`src/rtl/mpq_host.sv`:
```
// mpq_host: buffers a data list and a command script, streams them into the
// max-priority-queue engine, and captures the engine's RAM write-back for readback.
module mpq_host #(
  parameter int DATA_DEPTH   = 32,
  parameter int SCRIPT_DEPTH = 16,
  parameter int WDOG_CYCLES  = 4096
) (
  input  logic       clk,
  input  logic       rst,
  input  logic       ld_valid,
  output logic       ld_ready,
  input  logic [7:0] ld_data,
  input  logic       ld_last,
  input  logic       sc_valid,
  output logic       sc_ready,
  input  logic [2:0] sc_cmd,
  input  logic [7:0] sc_index,
  input  logic [7:0] sc_value,
  input  logic       sc_last,
  output logic       mpq_data_valid,
  output logic [7:0] mpq_data,
  output logic       mpq_cmd_valid,
  output logic [2:0] mpq_cmd,
  output logic [7:0] mpq_index,
  output logic [7:0] mpq_value,
  input  logic       mpq_busy,
  input  logic       mpq_ram_valid,
  input  logic [7:0] mpq_ram_a,
  input  logic [7:0] mpq_ram_d,
  input  logic       mpq_done,
  input  logic [4:0] rd_addr,
  output logic [7:0] rd_data,
  output logic [5:0] heap_size,
  output logic       finished,
  output logic       err
);
  localparam int DW  = $clog2(DATA_DEPTH);
  localparam int DCW = $clog2(DATA_DEPTH + 1);
  localparam int SW  = $clog2(SCRIPT_DEPTH);
  localparam int SCW = $clog2(SCRIPT_DEPTH + 1);
  localparam int WW  = $clog2(WDOG_CYCLES + 1);

  typedef enum logic [2:0] {
    ST_COLLECT = 3'd0,
    ST_STREAM  = 3'd1,
    ST_ISSUE   = 3'd2,
    ST_CAPTURE = 3'd3,
    ST_FINISH  = 3'd4,
    ST_ERROR   = 3'd5
  } state_t;

  state_t         state_r, state_s;
  logic [7:0]     data_mem_r  [DATA_DEPTH];
  logic [7:0]     res_mem_r   [DATA_DEPTH];
  logic [2:0]     scr_cmd_r   [SCRIPT_DEPTH];
  logic [7:0]     scr_index_r [SCRIPT_DEPTH];
  logic [7:0]     scr_value_r [SCRIPT_DEPTH];
  logic [DCW-1:0] ld_cnt_r;
  logic           ld_done_r;
  logic [SCW-1:0] sc_cnt_r;
  logic           sc_done_r;
  logic [DW-1:0]  str_idx_r;
  logic [SW-1:0]  iss_idx_r;
  logic [WW-1:0]  wdog_r;
  logic [5:0]     heap_size_r;
  logic [7:0]     rd_data_r;

  logic ld_ready_s, sc_ready_s, ld_acc_s, sc_acc_s, ld_ovf_s, sc_bad_s;
  logic ld_fin_s, sc_fin_s, stream_last_s, cmd_fire_s, issue_last_s;
  logic cap_bad_s, cap_wr_s, wdog_exp_s, ld_store_s, sc_store_s;

  assign ld_ready_s    = (state_r == ST_COLLECT) && !ld_done_r;
  assign sc_ready_s    = (state_r == ST_COLLECT) && !sc_done_r;
  assign ld_acc_s      = ld_valid && ld_ready_s;
  assign sc_acc_s      = sc_valid && sc_ready_s;
  assign ld_ovf_s      = ld_acc_s && (ld_cnt_r == DCW'(DATA_DEPTH));
  assign sc_bad_s      = sc_acc_s && ((sc_cnt_r == SCW'(SCRIPT_DEPTH)) || (sc_cmd > 3'd4) ||
                                      (sc_last && (sc_cmd != 3'd4)));
  assign ld_store_s    = ld_acc_s && !ld_ovf_s;
  assign sc_store_s    = sc_acc_s && !sc_bad_s;
  assign ld_fin_s      = ld_done_r || (ld_acc_s && ld_last);
  assign sc_fin_s      = sc_done_r || (sc_acc_s && sc_last);
  assign stream_last_s = (DCW'(str_idx_r) == (ld_cnt_r - DCW'(1)));
  // The engine's ready window is a single busy-low cycle, so the command strobe cannot wait a cycle.
  assign cmd_fire_s    = (state_r == ST_ISSUE) && !mpq_busy;
  assign issue_last_s  = cmd_fire_s && (scr_cmd_r[iss_idx_r] == 3'd4);
  assign cap_bad_s     = (state_r == ST_CAPTURE) && mpq_ram_valid && (mpq_ram_a >= 8'(DATA_DEPTH));
  assign cap_wr_s      = (state_r == ST_CAPTURE) && mpq_ram_valid && !cap_bad_s;
  assign wdog_exp_s    = (wdog_r >= WW'(WDOG_CYCLES - 1));

  // State register
  always_ff @(posedge clk) begin
    if (rst) state_r <= ST_COLLECT;
    else     state_r <= state_s;
  end

  // Next-state selection
  always_comb begin
    state_s = state_r;
    case (state_r)
      ST_COLLECT: begin
        if (ld_ovf_s || sc_bad_s)      state_s = ST_ERROR;
        else if (ld_fin_s && sc_fin_s) state_s = ST_STREAM;
        else                           state_s = ST_COLLECT;
      end
      ST_STREAM: begin
        if (stream_last_s) state_s = ST_ISSUE;
        else               state_s = ST_STREAM;
      end
      ST_ISSUE: begin
        if (issue_last_s)                    state_s = ST_CAPTURE;
        else if (wdog_exp_s && !cmd_fire_s) state_s = ST_ERROR;
        else                                 state_s = ST_ISSUE;
      end
      ST_CAPTURE: begin
        if (cap_bad_s)       state_s = ST_ERROR;
        else if (mpq_done)   state_s = ST_FINISH;
        else if (wdog_exp_s) state_s = ST_ERROR;
        else                 state_s = ST_CAPTURE;
      end
      ST_FINISH: state_s = ST_FINISH;
      ST_ERROR:  state_s = ST_ERROR;
      default:   state_s = ST_ERROR;
    endcase
  end

  // Watchdog: cleared on any state change or accepted command
  always_ff @(posedge clk) begin
    if (rst || (state_s != state_r) || cmd_fire_s)
      wdog_r <= '0;
    else if ((state_r == ST_ISSUE) || (state_r == ST_CAPTURE))
      wdog_r <= wdog_r + WW'(1);
    else
      wdog_r <= '0;
  end

  // Collection counters and last-beat flags
  always_ff @(posedge clk) begin
    if (rst) begin
      ld_cnt_r  <= '0;
      ld_done_r <= 1'b0;
      sc_cnt_r  <= '0;
      sc_done_r <= 1'b0;
    end else begin
      if (ld_store_s) begin
        ld_cnt_r  <= ld_cnt_r + DCW'(1);
        ld_done_r <= ld_last;
      end
      if (sc_store_s) begin
        sc_cnt_r  <= sc_cnt_r + SCW'(1);
        sc_done_r <= sc_last;
      end
    end
  end

  // Data and script buffers (contents need no reset)
  always_ff @(posedge clk) begin
    if (ld_store_s) data_mem_r[ld_cnt_r[DW-1:0]] <= ld_data;
    if (sc_store_s) begin
      scr_cmd_r[sc_cnt_r[SW-1:0]]   <= sc_cmd;
      scr_index_r[sc_cnt_r[SW-1:0]] <= sc_index;
      scr_value_r[sc_cnt_r[SW-1:0]] <= sc_value;
    end
  end

  // Stream and issue pointers
  always_ff @(posedge clk) begin
    if (rst) begin
      str_idx_r <= '0;
      iss_idx_r <= '0;
    end else begin
      if (state_r == ST_STREAM) str_idx_r <= str_idx_r + DW'(1);
      else                      str_idx_r <= '0;
      if (cmd_fire_s) iss_idx_r <= iss_idx_r + SW'(1);
    end
  end

  // Result capture count and registered readback
  always_ff @(posedge clk) begin
    if (rst) begin
      heap_size_r <= 6'd0;
      rd_data_r   <= 8'd0;
    end else begin
      if (cap_wr_s) heap_size_r <= heap_size_r + 6'd1;
      rd_data_r <= res_mem_r[rd_addr];
    end
  end

  // Result RAM write port
  always_ff @(posedge clk) begin
    if (cap_wr_s) res_mem_r[mpq_ram_a[DW-1:0]] <= mpq_ram_d;
  end

  assign ld_ready       = ld_ready_s;
  assign sc_ready       = sc_ready_s;
  assign mpq_data_valid = (state_r == ST_STREAM);
  assign mpq_data       = (state_r == ST_STREAM) ? data_mem_r[str_idx_r] : 8'd0;
  assign mpq_cmd_valid  = cmd_fire_s;
  assign mpq_cmd        = (state_r == ST_ISSUE) ? scr_cmd_r[iss_idx_r]   : 3'd0;
  assign mpq_index      = (state_r == ST_ISSUE) ? scr_index_r[iss_idx_r] : 8'd0;
  assign mpq_value      = (state_r == ST_ISSUE) ? scr_value_r[iss_idx_r] : 8'd0;
  assign rd_data        = rd_data_r;
  assign heap_size      = heap_size_r;
  assign finished       = (state_r == ST_FINISH);
  assign err            = (state_r == ST_ERROR);
endmodule

```
`config.mk`:
```
export PLATFORM = asap7
export DESIGN_NAME = mpq_host
export DESIGN_NICKNAME = d
export VERILOG_FILES = /design/src/rtl/mpq_host.sv
export SDC_FILE = /design/constraint.sdc
export NUM_CORES = 1
export LEC_CHECK = 0
export BUFFER_PORTS_ARGS = -buffer_cell BUFx2_ASAP7_75t_R
export CORE_AREA = 1.2 1.2 46.9 47.1
export CORNER = TC
export DETAILED_ROUTE_END_ITERATION = 7
export DIE_AREA = 0 0 48.1 48.3
export MAX_ROUTING_LAYER = M5
export PLACE_DENSITY_LB_ADDON = 0.1
export SKIP_LAST_GASP = 1
export SLEW_MARGIN = 5
export SYNTH_ARGS = -nofsm -noshare
export SYNTH_HDL_FRONTEND = slang
export SYNTH_SLANG_ARGS = --single-unit
export TNS_END_PERCENT = 20
```
`constraint.sdc`:
```
# times in ps, capacitances in fF
create_clock -name clk -period 320 [get_ports clk]
set_input_delay 0 -clock clk [delete_from_list [all_inputs] [get_ports clk]]
set_output_delay 0 -clock clk [all_outputs]
set_load 1 [all_outputs]
```
; Word level (Yosys, flattened, before mapping)
; Memories as Yosys holds them, arrays and structs flattened. A register that Yosys moved wholly into a read port is not among the register bits.
; Cells that the tools add are included.
[classes]
add_sub_neg = 7
magnitude_cmp = 3
eq_ne = 11
muxes = 26
bitwise_logic = 2
n_reduce_logical = 36
[ops]
columns = cell, n
row1 = $mux W4, 6
row2 = $mux W8, 3
row3 = $mux W3, 7
row4 = $logic_and A1 B1 Y1, 18
row5 = $pmux W3 S5, 1
row6 = $add A13 B1 Y13 const B, 1
row7 = $ge A13 B12 Y1 const B, 1
row8 = $add A6 B1 Y6 const B, 2
row9 = $add A5 B1 Y5 const B, 2
row10 = $eq A3 B3 Y1 const B, 3
row11 = $ge A8 B6 Y1 const B, 1
row12 = $logic_or A1 B1 Y1, 8
row13 = $logic_not A1 Y1, 7
row14 = $mux W1, 7
row15 = $eq A3 B2 Y1 const B, 2
row16 = $eq A5 B6 Y1, 1
row17 = $eq A6 B6 Y1 const B, 1
row18 = $sub A6 B1 Y6 const B, 1
row19 = $eq A5 B5 Y1 const B, 1
row20 = $mux W5, 1
row21 = $add A4 B1 Y4 const B, 1
row22 = $reduce_or A2 Y1, 2
row23 = $eq A3 B1 Y1 const B, 1
row24 = $gt A3 B3 Y1 const B, 1
row25 = other kinds (5), 6
[totals]
regBits = 44
ramBits = 816
in_bits = 57
out_inout_bits = 47
wordCells = 99
n_memories = 5
[memory_table]
columns = memory, words, width, rd, rd_clocked_by_memory_dff, wr, line_no
row1 = data_mem_r, 32, 8, 1, 1, 1, 53  ; logic [7:0] data_mem_r [DATA_DEPTH];
row2 = res_mem_r, 32, 8, 1, 1, 1, 54  ; logic [7:0] res_mem_r [DATA_DEPTH];
row3 = scr_index_r, 16, 8, 1, 1, 1, 56  ; logic [7:0] scr_index_r [SCRIPT_DEPTH];
row4 = scr_value_r, 16, 8, 1, 1, 1, 57  ; logic [7:0] scr_value_r [SCRIPT_DEPTH];
row5 = scr_cmd_r, 16, 3, 1, 1, 1, 55  ; logic [2:0] scr_cmd_r [SCRIPT_DEPTH];

; Longest topological paths before layout
; Gate-level depths: netlist of the first run.
[depth]
ltp_word = 13
mapped_depth = 11

; Worst setup path after synthesis of the first run
; No wires, ideal clock.
[synth_path]
kind = register -> register
from = register state_r[2]
to = memory res_mem_r[0][6]
arrival_ps = 330.2
required_time_ps = 302.0
path_slack_ps = -28.2
path_stages_with_launch = 10
path_buffers = 2
path_cell_list = DFFHQNx1 -> INVx1 -> OR5x1 -> OR2x2 -> OR3x1 -> OR3x1 -> BUFx6f -> BUFx12f -> NAND2x1 -> OA21x2
[synth_via]
elab_chain_cells = 7
[synth_lines]
columns = element, line_no
row1 = "start, declared", 52  ; state_t state_r, state_s;
row2 = "start signal, assigned", 94  ; else state_r <= state_s;
row3 = $eq A3 B2 Y1 (*), "87, 88"
row4 = $logic_and A1 B1 Y1 (*), "87, 88"
row5 = $logic_and A1 B1 Y1, 87  ; assign cap_bad_s = (state_r == ST_CAPTURE) && mpq_ram_valid && (mpq_ram_a >= 8'(DATA_DEPTH));
row6 = $logic_not A1 Y1, 88  ; assign cap_wr_s = (state_r == ST_CAPTURE) && mpq_ram_valid && !cap_bad_s;
row7 = $logic_and A1 B1 Y1 (*), 88
row8 = $mux W1 (*), 191  ; if (cap_wr_s) res_mem_r[mpq_ram_a[DW-1:0]] <= mpq_ram_d;
row9 = $mux W1 (not written as such) (*), 191
row10 = "end, declared", 54
; Every way passes the cells marked *; elsewhere a longest branch is shown, timed or not.

==> load_flow_metrics.sql, run 1 <==
INSERT INTO impl_metrics (metric_group, metric, value, unit) VALUES
('outcome', 'run_status', 'complete, but fails checks', ''),
('outcome', 'violations_in_the_final_reports', 'setup timing', ''),
('power_and_ir_drop', 'total_power', '0.00785', 'W'),
('setup_path', 'timing.critical_path.cells', 'BUFx6f > BUFx8 > NAND2x1 > OA211x2 > OR3x1 > AND3x1 > OR3x1 > AND3x1 > BUFx3', ''),
('global_route', 'maximum_number_of_pins_on_one_net_before_global_route_repair', '65', ''),
('timing', 'fin_skew', '8.65', 'ps'),
('layout', 'finish.instance_area', '695', 'um^2'),
('synth', 'yosys_register_bits', '872', ''),
('clock_tree', 'cts_made_buffers', '53', ''),
('placed_design', 'gp_congestion', '0.593', ''),
('floorplan', 'core_area', '2080', 'um^2'),
('setup_path', 'cpMaxStageDelayCell', 'DFFHQNx3', ''),
('route', 'vias', '42305', ''),
('timing', 'period_needed', '423', 'ps'),
('clock_tree', 'cts_tree', 'done', ''),
('setup_path', 'path_class', 'register to primary output', ''),
('clock_tree', 'clk_pin_slew_worst_paths', '16', 'ps'),
('synth', 'synth-main-ff-cell', 'DFFHQNx1', ''),
('layout', 'post_route_cells_drive_above_1_share', '39.7', '%'),
('global_route', 'globalRoute.totalOverflow', '0', ''),
('timing', 'setup_ws', '-103', 'ps'),
('placed_design', 'placedCellCount', '5184', ''),
('global_route', 'first_pass_grt_wire_length', '23.3', 'mm'),
('global_route', 'grt_util_all_layers', '10.6', '%'),
('worst_hold_path', 'timing.hold.worst_path_depth', '3', ''),
('power_and_ir_drop', 'power.density_cell_area', '11300', 'nW/um^2'),
('synth', 'mappedNetlistNets', '4860', ''),
('timing', 'timing.final.setup_violations', '817', ''),
('setup_path', 'timing.reg2reg.worst_path_depth', '11', ''),
('floorplan', 'design.die.area', '2320', 'um^2'),
('floorplan', 'vertical_die_dimension', '48.3', 'um'),
('setup_path', 'end_kind', 'primary output', ''),
('route', 'drtPass1Iterations', '6', ''),
('route', 'detail_route.wirelength', '16.8', 'mm'),
('placed_design', 'preCtsSetupSlack', '-36.1', 'ps'),
('synth', 'synth-seq-area-share', '42.2', '%'),
('route', 'ant_nets', '0', ''),
('synth', 'synth_async_reset_ratio', '0', '%'),
('layout', 'finalNetCount', '5185', ''),
('setup_path', 'slowest_delay', '73', 'ps'),
('clock_tree', 'clk-insertion-delay-late', '94', 'ps'),
('placed_design', 'place_area', '622', 'um^2'),
('global_route', 'grt_pass1_vias', '36607', ''),
('layout', 'layout.cells.most_common_list', 'DFFHQNx1 (867), NAND2x1 (683), OA21x2 (582), AO21x1 (493), INVx1 (371)', ''),
('flow_run', 'max_cap_violations', '0', ''),
('timing', 'period_share', '132', '%'),
('synth', 'syn_inst', '4803', ''),
('synth', 'yosys.area_share.simple', '23.4', '%'),
('synth', 'synth-compound-area-share', '25.3', '%'),
('setup_path', 'crit_cells', '9', ''),
('clock_tree', 'cts_sinks', '872', ''),
('timing', 'timing.max_slew.rel_slack', '43.3', '%'),
('synth', 'avgSynthCellArea', '0.126', 'um^2'),
('timing', 'report.final.hold_viol_count', '0', ''),
('synth', 'netlist-cell-type-count', '32', ''),
('layout', 'syn_to_final_growth', '15.3', '%'),
('timing', 'final.setup.tns', '-16828', 'ps'),
('clock_tree', 'ctsRootBufferMaster', 'BUFx16f', ''),
('power_and_ir_drop', 'ir_worst_vdd', '5090', 'uV'),
('setup_path', 'critPathRequiredTime', '320', 'ps'),
('floorplan', 'initial_util', '29.0', '%'),
('timing', 'grt_setup_unrepaired', 'true', ''),
('worst_hold_path', 'hold_path_class', 'input port to register', ''),
('placed_design', 'hpwl', '9.96', 'mm'),
('floorplan', 'chipWidth', '48.1', 'um'),
('synth', 'synth_area', '603', 'um^2'),
('floorplan', 'rows', '169', ''),
('timing', 'report.final.slew_viol_count', '0', ''),
('route', 'routedWlPerCell', '3.01', 'um'),
('placed_design', 'port-buffer-count', '103', ''),
('setup_path', 'crit_family', 'simple AND/OR/NAND/NOR gates', '');
## cell families (layout without fill, tap and decap cells)
family	count (synthesis)	after routing
DFF	872	872
AOI/OAI and AO/OA	1503	1503
buffers and inverters	806	1156
and+or+nand+nor	1598	1613
other	1	1
xor gates and xnor gates	23	23
## where the power goes
group          switching [W]  internal, W  total (W)
combinational       0.000469     0.000603    0.00107
clock                0.00122      0.00193    0.00315
sequential          0.000100      0.00353    0.00363
total                0.00179      0.00606    0.00785
## repair_timing
action	CTS	global route
setup buffers	32	37
endpoints found under the hold margin	825	0
hold buffers	188	0
cloned	35	24
pin swaps	57	99
resized for setup	208	168
endpoints found under the setup margin	755	827
## worst reg2reg max path, stage delays in order (launching register included)
cell and delay [ps]:
DFFHQNx1 57, BUFx3 23, BUFx3 17, AND3x4 26, AND3x4 29, AND2x4 24
NAND2x2 15, OR4x2 60, BUFx3 26, BUFx3 29, NAND2x1 21, OA21x2 23
## layer usage
metal	part of all wire, %	wire length (um)	vias up	GRT usage (%)
M5	1.7	285	0	1.20
M4	4.6	770	155	1.27
M7	0	0	-	-
M6	0	0	0	-
M2	48	8150	24287	21.6
M1	-	-	16607	-
M3	45	7640	1256	15.7
## worst paths after layout
path | end | slack [ps] | start
hold reg to reg | scr_cmd_r[1][1]$_DFFE_PP_ | 55 | scr_cmd_r[1][1]$_DFFE_PP_
hold / removal | res_mem_r[12][5]$_DFFE_PP_ | 11 | mpq_ram_d[5]
setup reg to reg | scr_cmd_r[4][2]$_DFFE_PP_ | -43 | state_r[0]$_SDFF_PP0_
setup / recovery | mpq_data[3] | -103 | str_idx_r[0]$_SDFF_PP0_
## cells in the mapped netlist (all sizes together) (8+ instances only)
cell type | n | area, um^2
OA211 | 358 | 41.8
AO21 | 493 | 43.1
BUF | 427 | 34.9
DFFHQN | 872 | 254
OAI21 | 55 | 6.42
OR2 | 26 | 2.27
AO22 | 10 | 1.31
AND2 | 127 | 11.2
AND4 | 9 | 0.919
XNOR2 | 15 | 2.41
NAND2 | 785 | 68.9
INV | 379 | 16.6
NOR2 | 265 | 23.2
OA21 | 582 | 59.4
OR3 | 217 | 19.0
OR4 | 13 | 1.33
XOR2 | 8 | 1.28
AND3 | 147 | 13.0
## through the flow
step           util [%]  hold WS [ps]
2_1_floorplan         -          8.20
3_3_place_gp       29.9          33.2
3_5_place_dp       29.9          33.4
4_1_cts            32.7         0.238
5_1_grt            33.4          5.40
6_report           33.4          11.3
## cell type report
cell class / count / area (um^2)
repair buffers: 682 / 74.0
inverters: 379 / 16.8
well taps: 423 / 12.3
tie cells: 1 / 0.0437
flip-flops and latches: 872 / 254
clock buffers: 88 / 28.0
multi-input cells: 3139 / 309
fillers: 9718 / 1390
clock inverters: 7 / 0.583
## registers in the layout, indices dropped and copies added (netlist names), named ones only
signal	flops
heap_size	6
scr_index_r	128
ld_cnt_r	6
str_idx_r	5
rd_data	8
scr_value_r	128
sc_done_r	1
res_mem_r	256
data_mem_r	256
iss_idx_r	4
ld_done_r	1
wdog_r	13
state_r	3
sc_cnt_r	5
scr_cmd_r	48
No activity file was read; power rests on OpenSTA's default activity.
==> run 2: changes to the inputs <==
- ABC_AREA: not set -> 1
- CORE_AREA: 1.2 1.2 46.9 47.1 -> 1.2 1.2 48 48.2
- DIE_AREA: 0 0 48.1 48.3 -> 0 0 49.2 49.4
- RECOVER_POWER: not set -> 50
==> run 2 against run 1 <==
The run still ends with setup timing unresolved. Combinational power hardly changed. Via count is 5.5% higher. Largest cell class unchanged. Global-route usage is 0.72 points higher. Count of clock-buffer cells in the layout is 1 higher. Worst setup slack better by 15 ps.
==> load_flow_metrics.sql, run 2 <==
INSERT INTO impl_metrics (metric_group, metric, value, unit) VALUES
('outcome', 'run_status', 'complete, but fails checks', ''),
('outcome', 'violations_in_the_final_reports', 'setup timing', ''),
('setup_path', 'critPathRequiredTime', '320', 'ps'),
('setup_path', 'reg2reg_slack', '-38', 'ps'),
('timing', 'period_share', '127', '%'),
('timing', 'timing.final.setup_violations', '693', ''),
('synth', 'post-synth-top-area-cell', 'DFFHQNx1', ''),
('layout', 'syn_to_final_growth', '15.4', '%'),
('synth', 'ys.warnings.count', '1', ''),
('synth', 'synthTopCellsByArea', 'DFFHQNx1 (40%), AO21x1 (13%), OAI21x1 (11%)', ''),
('setup_path', 'worstPathArrival', '408', 'ps'),
('placed_design', 'port-buffer-count', '103', ''),
('layout', 'finish.instance_area', '730', 'um^2'),
('floorplan', 'io_pins', '104', ''),
('layout', 'stdcell_count', '5940', ''),
('route', 'routed-wl-m4', '744', 'um'),
('setup_path', 'path_class', 'register to primary output', ''),
('synth', 'mappedNetlistNets', '5094', ''),
('floorplan', 'initial_util', '29.0', '%'),
('clock_tree', 'cts_sinks', '872', ''),
('layout', 'layout.cells.most_common', 'AO21x1', ''),
('worst_hold_path', 'hold_path_class', 'input port to register', ''),
('floorplan', 'vertical_die_dimension', '49.4', 'um'),
('floorplan', 'rows', '173', ''),
('worst_hold_path', 'timing.hold.worst_path_depth', '6', ''),
('route', 'drtIter0Drc', '668', ''),
('floorplan', 'chipWidth', '49.2', 'um'),
('route', 'drc', '0', ''),
('clock_tree', 'cts_made_buffers', '54', ''),
('clock_tree', 'cts_tree', 'done', ''),
('route', 'wl_m2', '8.56', 'mm'),
('global_route', 'grt_util_all_layers', '11.3', '%'),
('route', 'ant_nets', '0', ''),
('flow_run', 'max_cap_violations', '0', ''),
('synth', 'synth_async_reset_ratio', '0', '%'),
('synth', 'synth_area', '632', 'um^2'),
('route', 'drtPass1Iterations', '4', ''),
('timing', 'period_needed', '408', 'ps'),
('timing', 'hold-worst-slack', '14.2', 'ps'),
('timing', 'setup_ws', '-87.9', 'ps'),
('synth', 'avgSynthCellArea', '0.125', 'um^2'),
('setup_path', 'worst_setup_path_start_kind', 'register', ''),
('placed_design', 'placedCellCount', '5536', ''),
('placed_design', 'place_area', '664', 'um^2'),
('timing', 'report.final.slew_viol_count', '0', ''),
('synth', 'ys_top_cells_by_count', 'AO21x1 (960), DFFHQNx1 (872), NAND2x1 (774)', ''),
('layout', 'post_route_cells_drive_above_1_share', '24.1', '%'),
('timing', 'grt_setup_unrepaired', 'true', ''),
('power_and_ir_drop', 'power.leakage', '793', 'nW'),
('clock_tree', 'ctsRootBufferMaster', 'BUFx16f', ''),
('synth', 'netlist.area_leader.share', '40.2', '%'),
('route', 'vias', '44624', ''),
('layout', 'layout.cells.most_common_list', 'AO21x1 (959), DFFHQNx1 (866), NAND2x1 (716), OAI21x1 (609), INVx1 (392)', ''),
('synth', 'yosys_register_bits', '872', ''),
('timing', 'max_freq', '2450', 'MHz'),
('global_route', 'maximum_number_of_pins_on_one_net_before_global_route_repair', '65', ''),
('floorplan', 'design.die.area', '2430', 'um^2'),
('timing', 'report.final.hold_viol_count', '0', ''),
('power_and_ir_drop', 'power.density_cell_area', '10900', 'nW/um^2'),
('setup_path', 'crit_start', 'str_idx_r[0]$_SDFF_PP0_', ''),
('clock_tree', 'max-clock-path-buffers', '3', ''),
('route', 'routedWlPerCell', '3.10', 'um'),
('clock_tree', 'clk_pin_slew_worst_paths', '18', 'ps'),
('route', 'detail_route.wirelength', '18.4', 'mm'),
('synth', 'yosysMostFrequentCell', 'AO21x1', ''),
('global_route', 'grt_pass1_vias', '39836', ''),
('power_and_ir_drop', 'ir_worst_vdd', '7240', 'uV'),
('timing', 'timing.max_slew.rel_slack', '29.0', '%'),
('global_route', 'first_pass_grt_wire_length', '25.9', 'mm'),
('global_route', 'globalRoute.totalOverflow', '0', ''),
('setup_path', 'timing.reg2reg.worst_path_depth', '12', ''),
('worst_hold_path', 'min-delay-start', 'mpq_ram_d[3]', ''),
('synth', 'syn_inst', '5037', ''),
('timing', 'fin_skew', '13.1', 'ps'),
('floorplan', 'core_area', '2180', 'um^2'),
('placed_design', 'hpwl', '11.6', 'mm'),
('setup_path', 'timing.rr.start', 'state_r[1]$_SDFF_PP0_', ''),
('synth', 'synth-seq-area-share', '40.2', '%'),
('layout', 'finalNetCount', '5518', ''),
('synth', 'netlist-cell-type-count', '38', ''),
('route', 'route.detailed.vias_per_inst', '7.51', ''),
('timing', 'worstMarginPinSlew', '227', 'ps'),
('layout', 'n_antenna_cell', '0', ''),
('route', 'detailroute.wirelength.m3', '8.86', 'mm'),
('setup_path', 'end_kind', 'primary output', ''),
('setup_path', 'cp_max_fo', '39', ''),
('clock_tree', 'clk-insertion-delay-late', '98', 'ps'),
('placed_design', 'gp_congestion', '0.601', ''),
('synth', 'synth-main-ff-cell', 'DFFHQNx1', ''),
('clock_tree', 'cts.htree.levels', '2', '');
run 2: path summary, 6_finish.rpt:
kind / end
worst min register to register: res_mem_r[20][2]$_DFFE_PP_
worst min-delay path: res_mem_r[18][3]$_DFFE_PP_
worst max-delay path: mpq_data[1]
worst max register to register: scr_index_r[12][1]$_DFFE_PP_
run 2: kinds of logic (layout without fill, tap and decap cells):
group,Yosys count,in the layout,synth area share (%)
compound gates,1894,1894,30.4
other cells,1,1,0.00692
simple gates,1428,1428,20.9
buf+inv,827,1297,8.05
flops,872,872,40.2
xor+xnor,15,15,0.381
run 2: stage by stage:
stage                     utilization (%)  setup slack [ps]  setup TNS [ps]  power [W]
after global routing                 33.4              -117          -19693    0.00820
after detailed placement             30.4             -8.35            -179    0.00473
after CTS                            32.9              -103           -5501    0.00804
after floorplan                         -             -18.7           -1249    0.00452
final                                33.4             -87.9           -9175    0.00799
after global placement               30.4             -7.23            -139    0.00473
run 2: worst max-delay path: stages, from the launching register on:
cell	delay [ps]
DFFHQNx3	87
NOR2x1	24
BUFx12	38
AO221x1	41
OAI21x1	17
NOR2x1	25
OAI21x1	18
AOI21x1	16
BUFx2	24
run 2: layout make-up:
cell class                      count  area (um^2)
Clock inverter                     13         1.34
Multi-Input combinational cell   3337          332
Timing Repair Buffer              784         81.6
Inverter                          411         18.6
Fill cell                       10386         1450
Sequential cell                   872          254
Clock buffer                       89         29.0
Tap cell                          433         12.6
Tie cell                            1       0.0437
run 2: repair_timing:
item | CTS | global route
cloned | 12 | 15
hold endpoints to repair | 711 | 0
hold buffers | 224 | 0
gates resized for setup | 87 | 155
setup endpoints to repair | 313 | 675
setup buffers | 18 | 35
pin swaps | 21 | 36
run 2: report_power, final:
group	switching, W	internal (W)	leakage, nW
clock network	0.00127	0.00201	47.4
logic	0.000578	0.000501	557
registers	0.0000940	0.00353	189
total	0.00194	0.00604	793
run 2: metal layers:
metal	vias up	global-route usage, %	share of wire, %
M7	-	-	0
M6	0	-	0
M5	0	0.927	1.3
M4	155	1.13	4.0
M3	1298	17.7	48
M2	25717	22.4	47
M1	17454	-	-
==> run 3: changes to the inputs <==
- CTS_BUF_LIST: not set -> BUFx8_ASAP7_75t_R
==> run 3 against run 2 <==
The run still ends with setup timing unresolved. Sequential power about the same. Total power decreased by 5.7%. Via count increased by 2.0%. Count of clock-buffer cells in the layout increased by 57. Routed wire length increased by 2.1%. Flip-flop and latch count unchanged. Die area unchanged. First-iteration DRC count decreased by 11%. Combinational power about the same. Clock skew decreased by 4.6 ps.
==> load_flow_metrics.sql, run 3 (synthesis results as in run 2) <==
INSERT INTO impl_metrics (metric_group, metric, value, unit) VALUES
('outcome', 'violations_in_the_final_reports', 'setup timing', ''),
('timing', 'timing.max_slew.rel_slack', '29.1', '%'),
('placed_design', 'preCtsSetupSlack', '-8.35', 'ps'),
('power_and_ir_drop', 'ir_worst_vdd', '4110', 'uV'),
('timing', 'hold-worst-slack', '17.6', 'ps'),
('global_route', 'maximum_number_of_pins_on_one_net_before_global_route_repair', '65', ''),
('clock_tree', 'cts_sinks', '872', ''),
('floorplan', 'chipWidth', '49.2', 'um'),
('timing', 'fin_skew', '8.56', 'ps'),
('timing', 'report.final.hold_viol_count', '0', ''),
('layout', 'n_antenna_cell', '0', ''),
('layout', 'final.fill_count', '10527', ''),
('layout', 'layout.cells.most_common', 'AO21x1', ''),
('global_route', 'grt_util_all_layers', '11.4', '%'),
('clock_tree', 'clk_pin_slew_worst_paths', '16', 'ps'),
('route', 'detail_route.wirelength', '18.8', 'mm'),
('outcome', 'run_status', 'complete, but fails checks', ''),
('layout', 'stdcell_count', '6085', ''),
('timing', 'report.final.slew_viol_count', '0', ''),
('timing', 'period_needed', '424', 'ps'),
('clock_tree', 'clk-insertion-delay-late', '107', 'ps'),
('route', 'drtIter0Drc', '592', ''),
('floorplan', 'core_area', '2180', 'um^2'),
('setup_path', 'worst_setup_path_start_kind', 'register', ''),
('timing', 'grt_setup_unrepaired', 'true', ''),
('timing', 'setup_ws', '-104', 'ps'),
('setup_path', 'critPathRequiredTime', '320', 'ps'),
('layout', 'multiInputGateArea', '331', 'um^2'),
('floorplan', 'io_pins', '104', ''),
('flow_run', 'max_cap_violations', '0', ''),
('layout', 'syn_to_final_growth', '15.8', '%'),
('floorplan', 'vertical_die_dimension', '49.4', 'um'),
('power_and_ir_drop', 'power.density_cell_area', '10300', 'nW/um^2'),
('floorplan', 'design.die.area', '2430', 'um^2'),
('route', 'vias', '45515', ''),
('worst_hold_path', 'hold_path_class', 'input port to register', ''),
('clock_tree', 'ctsRootBufferMaster', 'BUFx8', ''),
('route', 'drc', '0', ''),
('global_route', 'grt_pass1_vias', '40436', ''),
('setup_path', 'end_kind', 'primary output', ''),
('timing', 'max_freq', '2360', 'MHz'),
('timing', 'period_share', '133', '%'),
('placed_design', 'hpwl', '11.6', 'mm'),
('placed_design', 'port-buffer-count', '103', ''),
('clock_tree', 'cts_made_buffers', '115', ''),
('layout', 'ff_latch_area', '254', 'um^2'),
('global_route', 'first_pass_grt_wire_length', '26.0', 'mm'),
('route', 'route.detailed.vias_per_inst', '7.48', ''),
('clock_tree', 'max-clock-path-buffers', '3', ''),
('power_and_ir_drop', 'power.leakage', '792', 'nW'),
('setup_path', 'worstPathArrival', '424', 'ps'),
('layout', 'finalNetCount', '5627', ''),
('placed_design', 'placedCellCount', '5536', ''),
('timing', 'worstMarginPinSlew', '227', 'ps'),
('setup_path', 'cp_max_fo', '39', ''),
('global_route', 'globalRoute.totalOverflow', '0', ''),
('timing', 'timing.final.setup_violations', '642', ''),
('placed_design', 'gp_congestion', '0.601', ''),
('layout', 'finish.instance_area', '732', 'um^2'),
('clock_tree', 'cts.htree.levels', '3', ''),
('route', 'drtPass1Iterations', '4', ''),
('layout', 'layout.cells.most_common_list', 'AO21x1 (959), DFFHQNx1 (866), NAND2x1 (727), OAI21x1 (609), INVx1 (436)', ''),
('layout', 'post_route_cells_drive_above_1_share', '24.8', '%'),
('clock_tree', 'cts_tree', 'done', ''),
('floorplan', 'rows', '173', ''),
('route', 'ant_nets', '0', ''),
('placed_design', 'place_area', '664', 'um^2'),
('route', 'routedWlPerCell', '3.09', 'um'),
('setup_path', 'path_class', 'register to primary output', ''),
('floorplan', 'initial_util', '29.0', '%');
run 3: cell types whose count changed in the layout (fill, tap and decap cells not counted), moves of 6 or more:
cell     before  now
BUFx4f       20    9
NOR2x2       60   48
NAND2x2      89   78
BUFx24       57    3
BUFx2       335  344
NOR2x1      257  269
BUFx3       226  239
NAND2x1     716  727
BUFx8         0  146
INVx1       392  436
BUFx10       10    4
BUFx6f      185  192
run 3: critical path: stages (launching register included):
cell and delay [ps]:
DFFHQNx3 86, NOR2x1 24, BUFx12 38, AO221x1 44
OAI21x1 17, NOR2x1 25, OAI21x1 18, AOI21x1 16
BUFx2 24
run 3: repair_timing:
item	in CTS	in global routing
setup buffers	15	53
gates resized for setup	50	188
cloned	7	31
endpoints found under the hold margin	810	0
pin swaps	15	42
endpoints found under the setup margin	172	704
hold buffers	247	0
run 3: metal layers:
metal  global-route usage, %  part of all wire, %  routed length (um)  vias to the layer above
M1                         -                    -                   -                    17708
M2                      22.2                   46                8650                    26150
M3                      17.6                   48                8940                     1408
M4                      1.43                  4.5                 846                      249
M5                      1.26                  1.8                 347                        0
M6                         -                    0                   0                        0
M7                         -                    0                   0                        -
run 3: final cells by class:
cell class | count | share of cell area, %
multi-input combinational | 3337 | 45.2
sequential | 872 | 34.8
timing repair buffer | 831 | 11.9
clock buffer | 146 | 3.49
inverter | 411 | 2.56
tap | 433 | 1.73
clock inverter | 53 | 0.353
timing repair inverter | 1 | 0.0159
tie | 1 | 0.00598
run 3: path summary, 6_finish.rpt:
kind | startpoint | cells after the start | slack [ps] | to
worst max-delay path | str_idx_r[0]$_SDFF_PP0_ | 8 | -104 | mpq_data[1]
worst min-delay path | ld_data[0] | 7 | 18 | data_mem_r[17][0]$_DFFE_PP_
worst max register to register | state_r[0]$_SDFF_PP0_ | 14 | -44 | scr_value_r[11][5]$_DFFE_PP_
worst min register to register | res_mem_r[20][2]$_DFFE_PP_ | 1 | 51 | res_mem_r[20][2]$_DFFE_PP_
run 3: power by group:
group / internal [W] / switching, W
registers: 0.00354 / 0.0000942
clock network: 0.00157 / 0.00125
logic: 0.000506 / 0.000579
run 3: stage by stage:
stage               setup TNS, ps  util (%)  power [W]
floorplan                   -1249         -    0.00452
global placement             -139      30.4    0.00473
detailed placement           -179      30.4    0.00473
CTS                         -6092      32.8    0.00758
global route               -22111      33.5    0.00777
finish                     -12317      33.5    0.00753
